$ cat src/rtl/keypad_scan_pkg.sv
// Shared types and constants for the 4x4 keypad scanner.
package keypad_scan_pkg;

  typedef enum logic [1:0] {SCAN, DEBOUNCE, PRESSED} state_t;

  // Active-low row drive, indexed by row_idx.
  localparam logic [3:0][3:0] ROW_DRIVE = {4'b0111, 4'b1011, 4'b1101, 4'b1110};

  // Index of the lowest active-low column; only meaningful when any bit is low.
  function automatic logic [1:0] low_col(input logic [3:0] c);
    logic [1:0] idx;
    idx = 2'd0;
    for (int i = 3; i >= 0; i--)
      if (!c[i]) idx = 2'(i);
    return idx;
  endfunction

endpackage

$ cat src/rtl/keypad_scan_sync2.sv
// Two-flop synchronizer for the active-low column lines; idles high.
module sync2 (
  input  logic       clk,
  input  logic       reset,
  input  logic [3:0] d,
  output logic [3:0] q
);
  logic [3:0] meta;

  always_ff @(posedge clk) begin
    if (!reset) begin
      meta <= 4'hf;
      q    <= 4'hf;
    end else begin
      meta <= d;
      q    <= meta;
    end
  end
endmodule

$ cat src/rtl/keypad_scan.sv
// Row-scanning 4x4 keypad decoder with press/release debounce and an
// eight-deep code history for the display.
module keypad_scan
  import keypad_scan_pkg::*;
#(
  parameter int SCAN_DIV_W   = 17,
  parameter int DEBOUNCE_CNT = 4
) (
  input  logic        clk,
  input  logic        reset,
  input  logic [3:0]  col,
  input  logic        key_ack,
  output logic [3:0]  row,
  output logic [3:0]  key_code,
  output logic        key_valid,
  output logic        overrun,
  output logic [31:0] key_buf
);
  localparam int CW = $clog2(DEBOUNCE_CNT + 1);

  logic [3:0]            col_s;
  logic [SCAN_DIV_W-1:0] div;
  logic                  tick;
  state_t                state;
  logic [1:0]            row_idx;
  logic [1:0]            col_idx;
  logic [CW-1:0]         cnt;
  logic [CW-1:0]         rel_cnt;
  logic                  any_low;
  logic [1:0]            low;
  logic                  accept;
  logic [3:0]            code;

  sync2 u_sync (
    .clk   (clk),
    .reset (reset),
    .d     (col),
    .q     (col_s)
  );

  // Tick fires on the cycle the prescaler wraps back to zero.
  assign tick    = &div;
  assign any_low = ~&col_s;
  assign low     = low_col(col_s);
  assign code    = {row_idx, col_idx};
  assign accept  = tick && (state == DEBOUNCE) && any_low && (low == col_idx)
                   && (cnt == CW'(DEBOUNCE_CNT - 1));
  assign row     = ROW_DRIVE[row_idx];

  always_ff @(posedge clk) begin
    if (!reset) begin
      div       <= '0;
      state     <= SCAN;
      row_idx   <= 2'd0;
      col_idx   <= 2'd0;
      cnt       <= '0;
      rel_cnt   <= '0;
      key_code  <= 4'h0;
      key_valid <= 1'b0;
      overrun   <= 1'b0;
      key_buf   <= 32'h0;
    end else begin
      div <= div + SCAN_DIV_W'(1);

      if (tick) begin
        case (state)
          SCAN: begin
            if (any_low) begin
              col_idx <= low;
              cnt     <= CW'(1);
              state   <= DEBOUNCE;
            end else begin
              row_idx <= row_idx + 2'd1;
            end
          end
          DEBOUNCE: begin
            if (any_low && low == col_idx) begin
              cnt <= cnt + CW'(1);
              if (accept) begin
                rel_cnt <= '0;
                state   <= PRESSED;
              end
            end else begin
              cnt     <= '0;
              row_idx <= row_idx + 2'd1;
              state   <= SCAN;
            end
          end
          PRESSED: begin
            if (any_low) begin
              rel_cnt <= '0;
            end else if (rel_cnt == CW'(DEBOUNCE_CNT - 1)) begin
              rel_cnt <= '0;
              cnt     <= '0;
              row_idx <= row_idx + 2'd1;
              state   <= SCAN;
            end else begin
              rel_cnt <= rel_cnt + CW'(1);
            end
          end
          default: state <= SCAN;
        endcase
      end

      // A same-cycle ack cannot clear a fresh key; it only suppresses overrun.
      if (accept) begin
        key_code  <= code;
        key_buf   <= {key_buf[27:0], code};
        key_valid <= 1'b1;
        if (key_valid && !key_ack) overrun <= 1'b1;
      end else if (key_ack) begin
        key_valid <= 1'b0;
        overrun   <= 1'b0;
      end
    end
  end
endmodule
$ cat config.mk
export PLATFORM = asap7
export DESIGN_NAME = keypad_scan
export DESIGN_NICKNAME = d
export VERILOG_FILES = /design/src/rtl/keypad_scan_pkg.sv /design/src/rtl/keypad_scan_sync2.sv /design/src/rtl/keypad_scan.sv
export SDC_FILE = /design/constraint.sdc
export NUM_CORES = 1
export LEC_CHECK = 0
export BUFFER_PORTS_ARGS = -buffer_cell BUFx2_ASAP7_75t_R
export CORE_ASPECT_RATIO = 1.5
export CORE_MARGIN = 1
export CORE_UTILIZATION = 58
export CORNER = BC
export DETAILED_ROUTE_END_ITERATION = 8
export GPL_TIMING_DRIVEN = 1
export HOLD_SLACK_MARGIN = 10.0
export PLACE_DENSITY = 0.87
export SETUP_SLACK_MARGIN = 20.0
export SLEW_MARGIN = 20
export SYNTH_ARGS = -nofsm -noshare
export SYNTH_HDL_FRONTEND = slang
export SYNTH_SLANG_ARGS = --single-unit
$ cat constraint.sdc
# times in ps, capacitances in fF
create_clock -name clk -period 360 [get_ports clk]
set_input_delay 18 -clock clk [delete_from_list [all_inputs] [get_ports clk]]
set_output_delay 18 -clock clk [all_outputs]
set_load 1 [all_outputs]
==> flow_metrics.py, run 1 <==
metrics = {
    "sta": {
        "finalClockSkew_ps": 2.802,
        "max_freq_mhz": 3371,
        "finalHoldWorstSlack_ps": 14.99,
        "tightest_slew_ps": 164.7,
        "fin_crit_sh_pct": 82.41,
        "setup_violations": 0,
        "drv_slew": 0,
        "min_period_ps": 296.7,
        "tns_ps": 0,
        "fin_ws_ps": 63.33,
        "hold_viol_final": 0,
        "slew_headroom_pct": 48.55,
        "rsz0062_at_grt": "false",
    },
    "route": {
        "drt-vias-per-instance": 6.415,
        "wl_m2_um": 279,
        "wl_m3_um": 410,
        "drc": 0,
        "dr.pass1.iters": 3,
        "routed_wl_um": 764,
        "drtIter0Drc": 90,
        "route.vias.total": 3105,
        "postRouteAntennaNets": 0,
        "post_drt_wl_per_cell_um": 1.579,
        "m4_length_um": 46,
    },
    "yosys": {
        "ys_types": 32,
        "synth_fp_nets": 356,
        "netlist_area_sq_um": 45.94,
        "syn_avg_cell_area_sq_um": 0.1316,
        "synth-seq-cells": 71,
        "ys_seq_area_share_pct": 45.07,
        "synth_ff_type": "DFFHQNx1",
        "yosysWarnings": 1,
        "ys_async_sr_fraction_pct": 0,
        "synth_cells": 349,
    },
    "setup_path": {
        "crit_path_end_kind": "register",
        "cp_data_arrival_time_ps": 335,
        "crit_required_ps": 398,
        "cpMostUsedCell": "OR4x1",
        "crit_fanout": 24,
        "cp_cell_sequence": "OR4x1, OR4x1, OR3x2, NOR2x1, BUFx6f, OA211x2",
        "start_kind": "register",
        "max_stage_delay_ps": 54,
        "crit_type": "reg2reg",
        "slowest_stage": "OR3x2",
    },
    "placement": {
        "dp_hpwl_um": 533,
        "dp_slack_ps": 64.75,
        "routabilityCongestion": 0.5276,
        "portBuffers": 48,
    },
    "finish": {
        "nNetsFinal": 406,
        "syn_to_final_growth_pct": 15.26,
        "multi_input_area_sq_um": 21.04,
        "final-seq-area_sq_um": 20.70,
        "antenna_cells": 0,
        "drive_gt1_share_pct": 39.85,
        "nFillCells": 401,
    },
    "clock_network": {
        "clk_latency_ps": 46,
        "clk_path_buf_depth": 2,
        "numCtsBuffers": 9,
        "cts-htree-levels": 3,
        "cts_tree": "built",
        "clk_root_buffer_cell": "BUFx4",
        "clk_pin_slew_worst_paths_ps": 16,
        "clkSinkCount": 71,
    },
    "die": {
        "ioPinCount": 49,
        "die_area_sq_um": 119.5,
        "fp.dieH_um": 12.90,
        "start_util_pct": 58.79,
        "die_w_um": 9.266,
        "core_area_sq_um": 78.15,
        "rows": 40,
    },
    "pwr": {
        "finalPower_mw": 0.5497,
        "p_leak_nw": 34.50,
        "ir_worst_vdd_mv": 3.606,
        "p_per_area_mw_per_mm2": 10380,
    },
    "grt": {
        "grt_first_pass_wirelength_um": 1267,
        "track_usage_pct": 8.148,
        "grt_pass1_vias": 2970,
        "gr-total-overflow": 0,
        "grt_max_degree": 70,
    },
    "hold_path": {
        "hold_class": "in2reg",
    },
    "flow_run": {
        "maxCapViolCount": 0,
    },
    "run_status": {
        "status": "finished clean",
    },
}
-- critical path: cells and delay by family (launching register included) --
kind,cells,cell delay (ps)
simple gates,4,180
flops,1,50
buf+inv,1,26
compound gates,1,24
-- final timing paths --
check	start	endpoint	slack [ps]	cells after the start
min reg2reg	u_sync.meta[1]$_SDFF_PN1_	u_sync.q[1]$_SDFF_PN1_	31	1
min	key_ack	overrun$_SDFFE_PN0P_	15	5
max reg2reg	div[0]$_SDFF_PN0_	key_buf[17]$_SDFFE_PN0P_	63	6
max	div[0]$_SDFF_PN0_	key_buf[17]$_SDFFE_PN0P_	63	6
-- Yosys cell counts, types with 3 or more instances --
| library cell | number | share of area, % |
|---|---|---|
| AND2x2 | 13 | 2.5 |
| AND3x1 | 14 | 2.7 |
| AND4x1 | 3 | 0.67 |
| AO21x1 | 8 | 1.5 |
| AOI21x1 | 4 | 1.0 |
| BUFx2 | 21 | 3.3 |
| BUFx3 | 3 | 0.57 |
| DFFHQNx1 | 71 | 45 |
| INVx1 | 47 | 4.5 |
| NAND2x1 | 17 | 3.2 |
| NOR2x1 | 12 | 2.3 |
| OA211x2 | 36 | 9.1 |
| OA21x2 | 6 | 1.3 |
| OAI21x1 | 8 | 2.0 |
| OR2x2 | 13 | 2.5 |
| OR3x1 | 42 | 8.0 |
| OR4x1 | 6 | 1.3 |
| XOR2x2 | 5 | 1.7 |
-- sequential cells by signal (all words and copies together), names as in the netlist --
| signal | count |
|---|---|
| key_buf | 29 |
| div | 17 |
| u_sync.meta | 4 |
| u_sync.q | 4 |
| cnt | 3 |
| key_code | 3 |
| rel_cnt | 3 |
| col_idx | 2 |
| row_idx | 2 |
| state | 2 |
| key_valid | 1 |
| overrun | 1 |
-- timing repair --
action | CTS | global route
setup buffers | 0 | 0
resized for setup | 0 | 0
hold buffers | 14 | 0
hold endpoints to repair | 6 | 0
-- layout make-up --
type | instances | area share [%]
Inverter | 48 | 3.992
Clock buffer | 15 | 3.497
Multi-Input combinational cell | 204 | 39.73
Sequential cell | 71 | 39.10
Timing Repair Buffer | 65 | 9.141
Tap cell | 80 | 4.405
Clock inverter | 1 | 0.1377
-- power breakdown --
group | switching [mW] | internal (mW) | total [mW]
registers | 0.00264 | 0.299 | 0.301
clock network | 0.102 | 0.125 | 0.227
logic | 0.0112 | 0.0103 | 0.0215
-- metal layers --
layer	vias to the layer above	GRT usage, %	part of all wire (%)
M1	1279	-	-
M2	1667	15.37	37
M3	133	18.14	54
M4	26	2.846	6.0
M5	0	3.253	3.7
M6	0	0	0
M7	-	0	0
-- layout by cell type, fill, tap and decap left out, drive strengths merged, types with 2 or more instances in the layout --
master   n
NAND2   17
NOR2    12
XNOR2    2
AND4     3
AOI21    4
INV     49
XOR2     5
AO221    2
DFFHQN  71
OAI21    8
OR2     13
OA21     6
AND3    14
OR4      6
BUF     80
OR3     43
AOI211   2
OA31     2
AND2    13
AO21     8
OA211   36
NOR3     2
-- logic make-up after synthesis --
| logic type | after synthesis | share of synthesized area [%] |
|---|---|---|
| and+or+nand+nor | 126 | 24.91 |
| buffers and inverters | 74 | 9.140 |
| xor gates and xnor gates | 7 | 2.444 |
| AOI/OAI and AO/OA | 71 | 18.44 |
| DFF | 71 | 45.07 |
-- stage by stage --
stage | cells | area [sq um] | utilization [%]
2_1_floorplan | 349 | 45.94 | -
3_3_place_gp | 454 | 50.01 | 63.99
3_5_place_dp | 454 | 50.01 | 63.99
4_1_cts | 484 | 52.95 | 67.76
5_1_grt | 484 | 52.95 | 67.76
6_report | 484 | 52.95 | 67.76
Note: power is estimated with default switching activity, not from simulation.
==> run 2: changes to the inputs <==
--- a/config.mk
+++ b/config.mk
@@ -5,6 +5,7 @@
 export SDC_FILE = /design/constraint.sdc
 export NUM_CORES = 1
 export LEC_CHECK = 0
+export ABC_AREA = 1
 export BUFFER_PORTS_ARGS = -buffer_cell BUFx2_ASAP7_75t_R
 export CORE_ASPECT_RATIO = 1.5
 export CORE_MARGIN = 1
@@ -13,7 +14,7 @@
 export DETAILED_ROUTE_END_ITERATION = 8
 export GPL_TIMING_DRIVEN = 1
 export HOLD_SLACK_MARGIN = 10.0
-export PLACE_DENSITY = 0.87
+export PLACE_DENSITY = 0.86
 export SETUP_SLACK_MARGIN = 20.0
 export SLEW_MARGIN = 20
 export SYNTH_ARGS = -nofsm -noshare
==> constraint.sdc (replaced) <==
# times in ps, capacitances in fF
create_clock -name clk -period 280 [get_ports clk]
set_input_delay 14 -clock clk [delete_from_list [all_inputs] [get_ports clk]]
set_output_delay 14 -clock clk [all_outputs]
set_load 1 [all_outputs]
==> run 2 against run 1 <==
Register-to-register slack worse by 20 ps. Synthesized area up 16%. Flip-flop and latch count is the same. Non-clock buffer count up 8. Die area rose by 13%. Hold slack better by 0.54 ps. Critical path depth grew 2. Wire length grew 15%. Critical path type unchanged. Largest power group unchanged.
==> flow_metrics.py, run 2 <==
metrics = {
    "finish": {
        "layout_common_cells": "DFFHQNx1, BUFx2, INVx1",
        "top_regs": "key_buf (29), div (17)",
        "syn_to_final_growth_pct": 14.92,
        "largest_register_ff_count": 29,
        "drive_gt1_share_pct": 31.11,
        "layout_commonest_cell": "DFFHQNx1",
        "postLayoutCellArea_sq_um": 61.08,
        "antenna_cells": 0,
        "fin_cells": 581,
        "nNetsFinal": 497,
        "regMostFlops": "key_buf",
    },
    "die": {
        "fp.dieH_um": 13.72,
        "ioPinCount": 49,
        "rows": 43,
        "die_area_sq_um": 134.7,
        "start_util_pct": 58.87,
        "core_area_sq_um": 90.28,
        "die_w_um": 9.815,
    },
    "yosys": {
        "synth_fp_nets": 437,
        "netlist_area_sq_um": 53.14,
        "synth_top_area_cell": "DFFHQNx1",
        "ys_async_sr_fraction_pct": 0,
        "synth_ff_type": "DFFHQNx1",
        "synth-seq-cells": 71,
        "synthTopCellsByArea": "DFFHQNx1, NOR2x1, AND3x1",
        "synth_common_cells": "DFFHQNx1, INVx1, NOR2x1, AND3x1, OA21x2",
        "synth_cells": 430,
        "yosysWarnings": 1,
        "ys_types": 30,
        "ys_seq_area_share_pct": 38.96,
        "synth_top_area_share_pct": 38.96,
        "syn_avg_cell_area_sq_um": 0.1236,
        "yosysMostFrequentCell": "DFFHQNx1",
    },
    "route": {
        "drc": 0,
        "drtIter0Drc": 64,
        "routed_wl_um": 879,
        "post_drt_wl_per_cell_um": 1.513,
        "drt-vias-per-instance": 6.139,
        "wl_m2_um": 324,
        "route.vias.total": 3567,
        "wl_m3_um": 461,
        "dr.pass1.iters": 3,
        "postRouteAntennaNets": 0,
        "m4_length_um": 66,
    },
    "sta": {
        "rsz0062_at_grt": "false",
        "finalHoldWorstSlack_ps": 15.53,
        "setup_violations": 0,
        "fin_crit_sh_pct": 84.56,
        "hold_viol_final": 0,
        "finalClockSkew_ps": 2.929,
        "max_freq_mhz": 4223,
        "min_period_ps": 236.8,
        "tns_ps": 0,
        "drv_slew": 0,
        "slew_headroom_pct": 56.09,
        "tightest_slew_ps": 140.5,
    },
    "grt": {
        "m3_usage_pct": 17.46,
        "grt_max_degree": 38,
        "grt_first_pass_wirelength_um": 1493,
        "grt_use_m2_pct": 17.49,
        "gr-total-overflow": 0,
        "track_usage_pct": 8.335,
        "grt-busiest-layer": "M2",
        "grt_pass1_vias": 3434,
        "grt_use_m4_pct": 2.216,
    },
    "clock_network": {
        "cts_resized": 0,
        "cts_tree": "built",
        "clkSinkCount": 71,
        "clk_path_buf_depth": 2,
        "hold_buffers": 19,
        "post-cts-setup-buffers": 0,
        "clk_latency_ps": 47,
        "clk_pin_slew_worst_paths_ps": 19,
        "clk_root_buffer_cell": "BUFx4",
        "numCtsBuffers": 9,
        "cts-htree-levels": 3,
    },
    "setup_path": {
        "start_kind": "register",
        "crit_path_end_kind": "register",
        "reg2reg_depth": 8,
        "worstReg2RegStart": "state[0]$_SDFFE_PN0P_",
        "startpoint": "state[0]$_SDFFE_PN0P_",
        "r2r_slack_ps": 43,
        "crit_end": "row_idx[0]$_SDFFE_PN0P_",
        "crit_type": "reg2reg",
        "crit_fanout": 29,
        "cp_data_arrival_time_ps": 271,
        "reg2reg_to": "row_idx[0]$_SDFFE_PN0P_",
        "crit_required_ps": 314,
    },
    "pwr": {
        "p_per_area_mw_per_mm2": 12380,
        "p_leak_nw": 37.81,
        "finalPower_mw": 0.7563,
        "ir_worst_vdd_mv": 4.403,
    },
    "placement": {
        "dpl_cell_area_sq_um": 57.26,
        "numPlacedInstances": 546,
        "dp_hpwl_um": 643,
        "portBuffers": 48,
        "routabilityCongestion": 0.5324,
    },
    "hold_path": {
        "hold_class": "in2reg",
        "hold_depth": 5,
        "hold_path.startpoint": "col[0]",
    },
    "flow_run": {
        "maxCapViolCount": 0,
    },
    "run_status": {
        "status": "finished clean",
    },
}
## run 2: cell count changes after synthesis, sizes merged, moves of 9 or more
cell / before / now
AND3: 14 / 50
AOI21: 4 / 20
INV: 48 / 70
NAND2: 17 / 35
NOR2: 12 / 65
OA21: 6 / 37
OA211: 36 / 1
OAI21: 8 / 17
OR3: 43 / 1
## run 2: metal layers
| layer | share of wire, % | vias up |
|---|---|---|
| M1 | - | 1479 |
| M5 | 3.1 | 0 |
| M7 | 0 | - |
| M2 | 37 | 1876 |
| M6 | 0 | 0 |
| M3 | 52 | 176 |
| M4 | 7.5 | 36 |
## run 2: worst min-delay path by stage
| stage | slack [ps] | end |
|---|---|---|
| finish | 16 | u_sync.meta[0]$_SDFF_PN1_ |
| global route | 14 | u_sync.meta[1]$_SDFF_PN1_ |
| CTS | 14 | u_sync.meta[0]$_SDFF_PN1_ |
| detailed placement | 31 | u_sync.meta[0]$_SDFF_PN1_ |
| global placement | 31 | u_sync.q[0]$_SDFF_PN1_ |
| floorplan | 19 | u_sync.meta[0]$_SDFF_PN1_ |
## run 2: cell type report
type | instances | area (sq um)
flip-flops and latches | 71 | 20.70
well taps | 86 | 2.508
fillers | 459 | 29.20
clock inverters | 4 | 0.5686
inverters | 70 | 3.149
repair buffers | 73 | 5.468
clock buffers | 12 | 1.866
multi-input cells | 265 | 26.81
## run 2: logic make-up (layout without fill, tap and decap cells)
logic type,Yosys count,count (layout),share of synthesized area (%)
DFF,71,71,38.96
and+or+nand+nor,181,181,33.22
buffers and inverters,94,159,10.59
AOI/OAI and AO/OA,83,83,16.93
xor gates and xnor gates,1,1,0.3018
## run 2: power by group
| group | total [mW] | internal (mW) | switching, mW |
|---|---|---|---|
| sequential | 0.386 | 0.383 | 0.00347 |
| combinational | 0.0315 | 0.0128 | 0.0187 |
| clock | 0.339 | 0.186 | 0.153 |
| total | 0.756 | 0.581 | 0.175 |
## run 2: worst max-delay path: stages, from the launching register on
cell	delay, ps
DFFHQNx1	52
INVx1	19
NAND2x1	19
AOI21x1	12
NAND2x1	14
NOR3x1	23
BUFx3	38
OR4x1	34
AOI21x1	10
## run 2: stage by stage
stage	utilization [%]	setup slack, ps
6_report	67.65	43.22
5_1_grt	67.65	35.14
3_3_place_gp	63.42	54.19
2_1_floorplan	-	80.47
3_5_place_dp	63.42	51.46
4_1_cts	67.65	45.30
==> run 3: changes to the inputs <==
==> constraint.sdc (replaced) <==
# times in ps, capacitances in fF
create_clock -name clk -period 230 [get_ports clk]
set_input_delay 11.5 -clock clk [delete_from_list [all_inputs] [get_ports clk]]
set_output_delay 11.5 -clock clk [all_outputs]
set_load 1 [all_outputs]
==> run 3 against run 2 <==
Cell count up 4.1%. Highest routed layer unchanged. Clock power fell by 7.4%. Flip-flop and latch count did not move.
==> flow_metrics.py, run 3 (synthesized netlist as in run 2, its figures left out) <==
metrics = {
    "run_status": {
        "status": "finished clean",
    },
    "grt": {
        "grt_pass1_vias": 3517,
        "grt_max_degree": 38,
        "grt_first_pass_wirelength_um": 1494,
        "track_usage_pct": 8.402,
        "gr-total-overflow": 0,
    },
    "sta": {
        "max_freq_mhz": 4820,
        "tightest_slew_ps": 89.68,
        "hold_viol_final": 0,
        "fin_crit_sh_pct": 90.20,
        "slew_headroom_pct": 71.97,
        "rsz0062_at_grt": "false",
        "finalClockSkew_ps": 3.540,
        "finalHoldWorstSlack_ps": 11.92,
        "drv_slew": 0,
        "tns_ps": 0,
        "setup_violations": 0,
        "min_period_ps": 207.5,
    },
    "pwr": {
        "finalPower_mw": 0.8281,
        "p_per_area_mw_per_mm2": 13180,
        "p_leak_nw": 40.55,
        "ir_worst_vdd_mv": 5.526,
    },
    "die": {
        "fp.dieH_um": 13.72,
        "core_area_sq_um": 90.28,
        "start_util_pct": 58.87,
        "ioPinCount": 49,
        "die_w_um": 9.815,
        "rows": 43,
        "die_area_sq_um": 134.7,
    },
    "finish": {
        "nFillCells": 433,
        "layout_commonest_cell": "BUFx2",
        "largest_register_ff_count": 29,
        "drive_gt1_share_pct": 35.65,
        "regMostFlops": "key_buf",
        "antenna_cells": 0,
        "top_regs": "key_buf (29), div (17)",
        "layout_common_cells": "BUFx2, DFFHQNx1, INVx1",
        "syn_to_final_growth_pct": 18.27,
        "fin_cells": 605,
        "postLayoutCellArea_sq_um": 62.85,
        "nNetsFinal": 521,
    },
    "route": {
        "post_drt_wl_per_cell_um": 1.504,
        "drc": 0,
        "drtIter0Drc": 59,
        "wl_m2_um": 323,
        "routed_wl_um": 910,
        "route.vias.total": 3654,
        "wl_m3_um": 488,
        "postRouteAntennaNets": 0,
        "drt-vias-per-instance": 6.040,
        "m4_length_um": 71,
        "dr.pass1.iters": 2,
    },
    "clock_network": {
        "clk_path_buf_depth": 2,
        "numCtsBuffers": 9,
        "clkSinkCount": 71,
        "cts_tree": "built",
        "clk_latency_ps": 48,
        "clk_root_buffer_cell": "BUFx4",
        "clk_pin_slew_worst_paths_ps": 19,
        "cts-htree-levels": 3,
    },
    "setup_path": {
        "critical-path-top-delay-family": "simple AND/OR/NAND/NOR gates",
        "startpoint": "u_sync.q[1]$_SDFF_PN1_",
        "worstReg2RegStart": "u_sync.q[1]$_SDFF_PN1_",
        "cp_cell_sequence": "NOR2x2, INVx4, OAI21x1, NOR2x2, NAND3x2, NOR2x2, BUFx12f, NOR2x1, OA21x2",
        "reg2reg_depth": 9,
        "cpMostUsedCell": "NOR2x2",
        "crit_type": "reg2reg",
        "reg2reg_to": "key_buf[6]$_SDFFE_PN0P_",
        "critical_path_buf_inv_count": 2,
        "crit_fanout": 32,
        "max_stage_delay_ps": 51,
        "slowest_stage": "DFFHQNx2",
        "start_kind": "register",
        "crit_required_ps": 271,
        "r2r_slack_ps": 23,
        "crit_path_end_kind": "register",
        "cp_data_arrival_time_ps": 249,
    },
    "placement": {
        "portBuffers": 48,
        "dpl_cell_area_sq_um": 57.52,
        "dp_hpwl_um": 644.3,
        "numPlacedInstances": 549,
        "routabilityCongestion": 0.5417,
    },
    "hold_path": {
        "hold_class": "in2reg",
        "hold_depth": 5,
        "hold_path.startpoint": "col[0]",
        "hold_path_end": "u_sync.meta[0]$_SDFF_PN1_",
    },
    "flow_run": {
        "maxCapViolCount": 0,
    },
}
[run 3: changes by cell type in the layout (fill, tap and decap cells not counted)]
cell / delta
BUFx12f: +1
BUFx24: -2
BUFx3: +22
DFFHQNx1: -4
DFFHQNx2: +4
INVx1: -2
INVx2: +2
INVx5: +2
INVx6: +1
NOR2x1: -1
NOR2x2: +1
[run 3: routing by layer]
layer  up-vias  track usage, %  part of all wire [%]
M3         181           18.10                    54
M2        1913           16.56                    35
M4          33           2.395                   7.8
M7           -               0                     0
M6           0               0                     0
M5           0           3.593                   3.0
M1        1527               -                     -
[run 3: layout make-up]
type / count / area, sq um / area share [%]
Multi-Input combinational cell: 265 / 26.87 / 42.75
Sequential cell: 71 / 20.76 / 33.03
Timing Repair Buffer: 97 / 7.727 / 12.29
Inverter: 70 / 3.178 / 5.057
Tap cell: 86 / 2.508 / 3.990
Clock buffer: 9 / 0.9185 / 1.461
Clock inverter: 7 / 0.8894 / 1.415
[run 3: worst register-to-register path, stage delays in order, from the launching register on]
cell,delay [ps]
DFFHQNx2,51
NOR2x2,19
INVx4,9
OAI21x1,14
NOR2x2,12
NAND3x2,20
NOR2x2,15
BUFx12f,20
NOR2x1,23
OA21x2,17
[run 3: worst max-delay path by stage]
stage	slack, ps	to	depth (start not counted)
3_5_place_dp	15	key_buf[4]$_SDFFE_PN0P_	9
3_3_place_gp	18	state[1]$_SDFFE_PN0P_	9
2_1_floorplan	30	key_buf[16]$_SDFFE_PN0P_	10
6_report	23	key_buf[6]$_SDFFE_PN0P_	9
4_1_cts	21	cnt[2]$_SDFFE_PN0P_	10
5_1_grt	12	key_buf[12]$_SDFFE_PN0P_	9
[run 3: per-stage QoR]
stage               util, %  setup slack [ps]
floorplan                 -             30.47
global placement      63.71             17.60
detailed placement    63.71             15.41
CTS                   67.99             20.86
global route          69.62             11.98
finish                69.62             22.54
[run 3: repair_timing]
action / in CTS / in global routing
pin swaps: 1 / 8
gates resized for setup: 4 / 8
endpoints found under the setup margin: 28 / 42
gates cloned: 0 / 0
endpoints found under the hold margin: 21 / 1
setup buffers: 7 / 13
hold buffers: 19 / 1
[run 3: power by group]
| group | switching (mW) | total [mW] | internal (mW) | leakage [nW] |
|---|---|---|---|---|
| clock network | 0.197 | 0.314 | 0.117 | 1.22 |
| registers | 0.00321 | 0.469 | 0.466 | 11.6 |
| logic | 0.0249 | 0.0447 | 0.0198 | 27.7 |
